**src/rtl/aes_out_serializer.sv**
```systemverilog
// Byte serializer for AES cipher blocks: buffers up to two blocks and streams
// them MSB byte first over a valid/ready byte interface.
module aes_out_serializer #(
  parameter int DATA_LEN = 128
) (
  input  logic                clk,
  input  logic                reset,
  input  logic                data_valid_in,
  input  logic [DATA_LEN-1:0] cipher_text,
  output logic                byte_valid,
  input  logic                byte_ready,
  output logic [7:0]          byte_data,
  output logic                byte_last,
  output logic                busy,
  output logic                overflow
);
  localparam int NB = DATA_LEN / 8;
  localparam int CW = (NB > 1) ? $clog2(NB) : 1;

  typedef enum logic {IDLE, SEND} state_t;

  state_t              r_state, w_state_next;
  logic [1:0]          r_occ, w_occ_next;
  logic [DATA_LEN-1:0] r_head, w_head_next;
  logic [DATA_LEN-1:0] r_tail, w_tail_next;
  logic [CW-1:0]       r_cnt, w_cnt_next;
  logic                r_overflow, w_ovf_next;

  logic                w_xfer, w_pop, w_push;
  logic [7:0]          w_bytes [NB];

  // Byte 0 is the most significant byte of the block.
  for (genvar gi = 0; gi < NB; gi++) begin : g_bytes
    assign w_bytes[gi] = r_head[DATA_LEN-1-8*gi -: 8];
  end

  assign byte_valid = (r_occ != 2'd0);
  assign busy       = (r_occ != 2'd0);
  assign byte_last  = byte_valid && (r_cnt == CW'(NB-1));
  assign byte_data  = w_bytes[r_cnt];
  assign overflow   = r_overflow;

  assign w_xfer = byte_valid && byte_ready;
  assign w_pop  = w_xfer && (r_cnt == CW'(NB-1));
  assign w_push = data_valid_in && ((r_occ < 2'd2) || w_pop);

  always_comb begin
    w_state_next = r_state;
    w_occ_next   = r_occ;
    w_head_next  = r_head;
    w_tail_next  = r_tail;
    w_cnt_next   = r_cnt;
    w_ovf_next   = r_overflow;

    if (w_pop) begin
      w_cnt_next  = '0;
      w_head_next = r_tail;
      w_occ_next  = r_occ - 2'd1;
    end else if (w_xfer) begin
      w_cnt_next = r_cnt + CW'(1);
    end

    // The new block lands behind whatever survives this edge's pop.
    if (w_push) begin
      if (w_occ_next == 2'd0) w_head_next = cipher_text;
      else                    w_tail_next = cipher_text;
      w_occ_next = w_occ_next + 2'd1;
    end else if (data_valid_in) begin
      w_ovf_next = 1'b1;
    end

    case (r_state)
      IDLE:    if (w_push) w_state_next = SEND;
      SEND:    if (w_pop && (w_occ_next == 2'd0)) w_state_next = IDLE;
      default: w_state_next = IDLE;
    endcase
  end

  always_ff @(posedge clk or posedge reset) begin
    if (reset) begin
      r_state    <= IDLE;
      r_occ      <= 2'd0;
      r_head     <= '0;
      r_tail     <= '0;
      r_cnt      <= '0;
      r_overflow <= 1'b0;
    end else begin
      r_state    <= w_state_next;
      r_occ      <= w_occ_next;
      r_head     <= w_head_next;
      r_tail     <= w_tail_next;
      r_cnt      <= w_cnt_next;
      r_overflow <= w_ovf_next;
    end
  end
endmodule

```
**config.mk**
```make
export PLATFORM = ihp-sg13g2
export DESIGN_NAME = aes_out_serializer
export DESIGN_NICKNAME = d
export VERILOG_FILES = /design/src/rtl/aes_out_serializer.sv
export SDC_FILE = /design/constraint.sdc
export NUM_CORES = 1
export LEC_CHECK = 0
export ABC_AREA = 1
export ABC_CLOCK_PERIOD_IN_PS = 7550
export BUFFER_PORTS_ARGS = -buffer_cell sg13g2_buf_2
export CORE_ASPECT_RATIO = 1.5
export CORE_UTILIZATION = 50
export DETAILED_ROUTE_END_ITERATION = 16
export MAX_ROUTING_LAYER = Metal4
export PLACE_DENSITY = 0.71
export REMOVE_ABC_BUFFERS = 1
export SLEW_MARGIN = 15
export SYNTH_ARGS = -nofsm -noshare
export SYNTH_HDL_FRONTEND = slang
export SYNTH_SLANG_ARGS = --single-unit
```
**constraint.sdc**
```tcl
create_clock -name clk -period 7.55 [get_ports clk]
set_input_delay 1.51 -clock clk [delete_from_list [all_inputs] [get_ports clk]]
set_output_delay 1.51 -clock clk [all_outputs]
set_load 0.005 [all_outputs]
```
==> run_results.csv, run 1 <==
group,metric,value,unit
run_status,status,"finished, final reports clean",
setup_path,cpMostUsedCell,"buf_1",
synthesis,ys_seq_area_share,48.79,%
cts,clk_pin_slew,0.02,ns
hold_path,hold_depth,1,
hold_path,hold_path.class,"reg2reg",
setup_path,endpoint_kind,"primary output",
power,clockPowerShare,22.8,%
power,pwr-share-seq,51.3,%
setup_path,critPathArrivalTime,2.10,ns
die,die_h,316.5,um
setup_path,criticalPathCategory,"reg2out",
global_routing,antenna_found_initial,0,
drt,detail_route.iter0.violations,911,
cells_and_area,postLayoutCoreUtil,56.30,%
synthesis,syn_area,0.02641,sq mm
synthesis,yosysTopAreaCell,"dfrbpq_1",
sta,tightest_slew,0.4144,ns
setup_path,reg2regPathDepth,17,
cells_and_area,n_antenna_cell,0,
die,io-pin-count,144,
sta,finClkSkew,0.007096,ns
synthesis,yosys_register_bits,263,
global_routing,grt_max_degree,9,
cts,cts_buffers,42,
die,die_area,0.07046,sq mm
cts,insertion_delay,0.26,ns
setup_path,cp-start-kind,"flip-flop",
power,peakVddDrop,5578,uV
setup_path,r2r_slack,4.88,ns
die,num_rows,74,
global_routing,grt_pass1_vias,12750,
cts,clock_path_buffers,3,
global_routing,grt_pass1_wl,83.43,mm
cells_and_area,layout.nets,2241,
setup_path,critical-path-max-stage-delay,0.31,ns
power,p_int,0.004385,W
synthesis,ys.flop_type,"dfrbpq_1",
die,well_tap_count,0,
sta,fmax,277.1,MHz
drt,dr_total_vias,13060,
setup_path,crit_required,6.04,ns
synthesis,yosysWarnings,1,
drt,drcViolationCount,0,
power,power_density,204.8,mW/mm^2
cts,ctsHoldBuffers,0,
power,p_leak,1587,nW
drt,detail_route.first_pass.iterations,5,
cts,clock-root-buffer,"buf_16",
synthesis,synth_cell_types,23,
drt,ant_nets,0,
synthesis,synthCells,1827,
sta,timing.final.max_slew_violations,0,
sta,min_period,3.609,ns
sta,tns,0,ns
drt,wirelength,52.95,mm
hold_path,min_from,"overflow$_DFFE_PP0P_",
placement,numPortBuffers,143,
flow_run,cap_violations,0,
sta,rsz0062_at_grt,"no",
sta,fin_crit_sh,47.80,%
power,comb_power_share,25.8,%
setup_path,crit_family,"buffers and inverters",
cts,postCtsSetupBuffers,0,
sta,finalHoldViolations,0,
cts,cts_resized,0,
synthesis,syn_avg_cell_area,14.45,sq um
placement,dpl.hpwl,41.81,mm
cells_and_area,post_route_cells_drive_above_1_share,9.456,%
setup_path,cp_slowest_cell,"buf_1",
setup_path,path_buf_inv,5,
global_routing,track_usage,13.68,%
synthesis,synth_top_area_share,48.79,%
power,sw_frac_of_total,27.35,%
synthesis,synthTopCellsByArea,"dfrbpq_1, nand2_1, nand3_1",
sta,fanout_violations,0,
die,core_area,0.05236,sq mm
drt,vias_per_cell,6.176,
placement,gp_congestion,0.5983,
hold_path,holdPathEnd,"overflow$_DFFE_PP0P_",
cells_and_area,final_common_cell,"nand2_1",
power,p_sw,0.001651,W
die,die_w,222.6,um
die,start_util,50.43,%
cts,h-tree-depth,3,
setup_path,path_cells,"buf_1 > inv_1 > nor2_1 > buf_1 > buf_1 > a21oi_1 > nand3_1 > nand3_1 > nand2_1 > buf_2",
cells_and_area,syn2layout_area_growth,11.64,%
setup_path,path_max_fanout,8,
sta,whs,0.2847,ns
setup_path,reg2reg_to,"r_tail[68]$_DFFE_PP0P_",
cells_and_area,final_cell_mix,"nand2_1, dfrbpq_1, buf_1",
cts,cts_tree,"built",
cts,cts_sinks,263,
global_routing,grt-ovfl-total,0,
setup_path,regToRegStartpoint,"r_cnt[3]$_DFFE_PP0P_",
sta,setup_violations,0,
drt,avgRoutedWirePerCell,25.03,um
sta,max_slew_margin,83.47,%
## power by group through the flow
stage | logic [W] | clock network (W) | registers (W)
detailed placement | 0.00154 | 0 | 0.00311
global route | 0.00177 | 0.00144 | 0.00315
finish | 0.00156 | 0.00138 | 0.00310
CTS | 0.00156 | 0.00139 | 0.00310
global placement | 0.00150 | 0 | 0.00310
floorplan | 0.00121 | 0 | 0.00307
## worst register-to-register path, stage delays in order, from the launching register on
cell and delay (ns):
dfrbpq_1 0.25, buf_1 0.23, nand2_1 0.14, nor2_2 0.16, nand2_2 0.10, nand2_2 0.08
nand2_1 0.07, nand2_2 0.05, buf_1 0.16, buf_1 0.19, buf_1 0.15, buf_1 0.14
buf_1 0.17, buf_1 0.19, buf_1 0.18, buf_1 0.17, nand2_1 0.07, o21ai_1 0.04
## routing by layer
| metal | vias up | wire length [um] | track usage [%] |
|---|---|---|---|
| Metal4 | 0 | 2468 | 0.03689 |
| Metal1 | 6719 | - | - |
| Metal3 | 382 | 20260 | 13.45 |
| Metal5 | - | 0 | - |
| Metal2 | 5961 | 30220 | 27.61 |
## cell families after synthesis
| kind of cell | Yosys count | synth area share, % |
|---|---|---|
| buffers and inverters | 303 | 11.64 |
| xor gates and xnor gates | 2 | 0.1099 |
| and+or+nand+nor | 1077 | 33.19 |
| DFF | 263 | 48.79 |
| AOI/OAI and AO/OA | 182 | 6.272 |
## flip-flops by register name, indices dropped and copies added (netlist names)
name,count
overflow,1
r_head,128
r_tail,128
r_occ,2
r_cnt,4
## final cells by class
class | instances | area, sq um
clock buffers | 49 | 2223
clock inverters | 1 | 5.443
fillers | 2987 | 22880
inverters | 149 | 814.7
multi-input cells | 1261 | 10450
flip-flops and latches | 263 | 12880
repair buffers | 392 | 3104
## worst max-delay path by stage
| stage | startpoint | to | depth (start not counted) |
|---|---|---|---|
| CTS | r_cnt[1]$_DFFE_PP0P_ | byte_data[3] | 10 |
| detailed placement | byte_ready | r_tail[68]$_DFFE_PP0P_ | 15 |
| global placement | byte_ready | r_tail[44]$_DFFE_PP0P_ | 15 |
| finish | r_cnt[1]$_DFFE_PP0P_ | byte_data[3] | 10 |
| floorplan | byte_ready | r_head[0]$_DFF_PP0_ | 6 |
| global route | r_cnt[1]$_DFFE_PP0P_ | byte_data[3] | 10 |
## cell usage after synthesis (3+ instances only)
library cell / number
buf_2: 40
inv_1: 147
nand4_1: 130
nand2_2: 5
a21oi_1: 39
buf_8: 54
nor2_1: 7
buf_1: 47
dfrbpq_1: 263
a22oi_1: 3
buf_4: 10
buf_16: 3
o21ai_1: 140
and2_1: 3
nand2_1: 687
nand3_1: 194
nand2b_1: 45
## stage by stage
step,worst slack [ns],std cells,area (sq um),total power [W]
floorplan,0.1883,1673,24150,0.004278
global placement,4.178,2065,27250,0.004600
detailed placement,4.136,2065,27250,0.004653
CTS,3.926,2115,29480,0.006047
global route,3.765,2115,29480,0.006360
finish,3.941,2115,29480,0.006038
Power figures use the tool's default switching activity.
==> inputs of run 2 (changes only) <==
Settings changed: ABC_AREA 1 to 0, ABC_CLOCK_PERIOD_IN_PS 7550 to 3700, PLACE_DENSITY 0.71 to 0.72.
Clock period 7.55 ns to 3.7 ns, I/O delays scaled along.
==> run 2 against run 1 <==
Net effect: sequential cell count stayed put; sequential share of layout area is 5.7 points higher; non-clock buffer count is 90 lower; setup slack worse by 2.9 ns; wire length is 23% lower; sequential power is 84% higher; combinational power is 29% higher; count of clock-buffer cells in the layout stayed put; utilization is 0.92 points higher; final cell count is 36% lower; register-to-register slack worse by 3.6 ns; critical endpoint is now byte_data[1]; largest cell class unchanged; largest power group unchanged.
==> run_results.csv, run 2 <==
group,metric,value,unit
run_status,status,"finished, final reports clean",
hold_path,hold_path.class,"reg2reg",
cells_and_area,final_common_cell,"dfrbpq_1",
synthesis,ys_seq_area_share,56.04,%
setup_path,reg2reg_to,"r_head[23]$_DFF_PP0_",
global_routing,grt_pass1_vias,9373,
drt,detail_route.first_pass.iterations,4,
setup_path,endpoint_kind,"primary output",
sta,fmax,375.7,MHz
setup_path,r2r_slack,1.28,ns
synthesis,synthCells,1096,
cells_and_area,syn2layout_area_growth,13.42,%
synthesis,syn_avg_cell_area,20.98,sq um
cts,h-tree-depth,3,
die,well_tap_count,0,
synthesis,yosysTopAreaCell,"dfrbpq_1",
drt,metal4_length,568,um
die,core_area,0.04557,sq mm
sta,setup_violations,0,
placement,dpl.hpwl,31.07,mm
drt,detail_route.iter0.violations,422,
sta,finClkSkew,0.009841,ns
drt,wirelength_metal2,22.71,mm
cells_and_area,final_cell_mix,"dfrbpq_1, buf_1, buf_2",
drt,route.metal3.wl,17.29,mm
die,die_area,0.06252,sq mm
cts,postCtsSetupBuffers,0,
sta,timing.final.max_slew_violations,0,
synthesis,ys.flop_type,"dfrbpq_1",
power,peakVddDrop,3331,uV
power,power.total,0.01030,W
synthesis,synth_cell_types,25,
placement,place_area,0.02404,sq mm
power,p_leak,1388,nW
flow_run,cap_violations,0,
synthesis,yosys_register_bits,263,
synthesis,syn_area,0.02299,sq mm
setup_path,path_max_fanout,8,
sta,tightest_slew,0.6275,ns
cts,clock-root-buffer,"buf_8",
placement,preCtsSetupSlack,1.201,ns
global_routing,grt_max_degree,9,
cts,cts_buffers,42,
sta,setup_ws,1.039,ns
setup_path,regToRegStartpoint,"r_cnt[0]$_DFFE_PP0P_",
cells_and_area,layout.nets,1486,
cts,cts_tree,"built",
die,start_util,50.45,%
setup_path,reg2regPathDepth,10,
cells_and_area,post_route_cells_drive_above_1_share,14.78,%
cells_and_area,fillers,2367,
drt,wirelength,40.56,mm
synthesis,synth_top_area_share,56.04,%
setup_path,crit_path_end,"byte_data[1]",
sta,rsz0062_at_grt,"no",
synthesis,yosysWarnings,1,
cells_and_area,postLayoutCoreUtil,57.22,%
die,io-pin-count,144,
cells_and_area,fin_area,0.02608,sq mm
setup_path,criticalPathCategory,"reg2out",
die,num_rows,69,
placement,numPortBuffers,143,
power,power_density,394.8,mW/mm^2
sta,max_slew_margin,74.97,%
sta,min_period,2.661,ns
die,die_h,297.6,um
synthesis,synthTopCellsByArea,"dfrbpq_1, mux2_1, o21ai_1",
cts,clk_pin_slew,0.03,ns
cts,clock_path_buffers,3,
cts,insertion_delay,0.31,ns
placement,gp_congestion,0.6190,
setup_path,cp-startpoint,"r_cnt[0]$_DFFE_PP0P_",
cts,ctsHoldBuffers,0,
cells_and_area,n_antenna_cell,0,
setup_path,cp-start-kind,"flip-flop",
drt,vias_per_cell,6.395,
drt,dr_total_vias,8697,
sta,fin_crit_sh,71.93,%
sta,fanout_violations,0,
die,die_w,210.1,um
synthesis,synth.most_common_cell,"dfrbpq_1",
drt,ant_nets,0,
synthesis,synthTopCellsByCount,"dfrbpq_1, mux2_1, o21ai_1",
global_routing,grt-ovfl-total,0,
setup_path,crit_required,2.96,ns
drt,drcViolationCount,0,
cts,cts_sinks,263,
sta,finalHoldViolations,0,
drt,avgRoutedWirePerCell,29.83,um
global_routing,antenna_found_initial,0,
cells_and_area,top_regs,"r_head x128, r_tail x128, r_cnt x4",
cts,cts_resized,0,
global_routing,grt_pass1_wl,64.17,mm
setup_path,critPathArrivalTime,1.92,ns
global_routing,track_usage,12.10,%
-- run 2: power by group --
part	switching [W]	internal [W]	total [W]
registers	0.000384	0.00531	0.00569
clock network	0.000849	0.00174	0.00259
logic	0.000781	0.00123	0.00201
total	0.00201	0.00828	0.0103
-- run 2: through the flow --
step | setup TNS [ns] | cells | hold slack [ns]
4_1_cts | 0 | 1360 | 0.2838
3_3_place_gp | 0 | 1310 | 0.2774
6_report | 0 | 1360 | 0.2844
5_1_grt | 0 | 1360 | 0.3053
3_5_place_dp | 0 | 1310 | 0.2744
2_1_floorplan | -1161.94 | 1008 | 0.2728
-- run 2: worst min path at each step --
stage / to / startpoint / cells past startpoint
floorplan: overflow$_DFFE_PP0P_ / overflow$_DFFE_PP0P_ / 1
global placement: overflow$_DFFE_PP0P_ / overflow$_DFFE_PP0P_ / 1
detailed placement: overflow$_DFFE_PP0P_ / overflow$_DFFE_PP0P_ / 1
CTS: overflow$_DFFE_PP0P_ / overflow$_DFFE_PP0P_ / 1
global route: overflow$_DFFE_PP0P_ / overflow$_DFFE_PP0P_ / 1
finish: overflow$_DFFE_PP0P_ / overflow$_DFFE_PP0P_ / 1
-- run 2: cell type report --
type / count / area [sq um] / share of cell area [%]
clock buffer: 49 / 2027 / 7.772
clock inverter: 1 / 5.443 / 0.02087
inverter: 5 / 27.22 / 0.1044
multi-input combinational: 740 / 8662 / 33.22
sequential: 263 / 12880 / 49.41
timing repair buffer: 302 / 2471 / 9.477
-- run 2: cell families after synthesis --
kind of cell    count (synthesis)  synth area share (%)
simple gates                  290                 10.31
xor+xnor                        4                0.2525
buf+inv                        93                 6.282
mux                           172                 16.27
flops                         263                 56.04
compound gates                274                 10.85
-- run 2: worst max-delay path, stage by stage (launching register included) --
cell and delay, ns:
dfrbpq_1 0.29, buf_1 0.29, buf_1 0.39, mux4_1 0.32
mux4_1 0.22, buf_2 0.09
-- run 2: per-layer routing --
metal | track usage [%] | vias to the layer above | part of all wire [%]
Metal3 | 13.14 | 95 | 43
Metal5 | - | - | 0
Metal4 | 0 | 0 | 1.4
Metal1 | - | 4584 | -
Metal2 | 22.86 | 4018 | 56
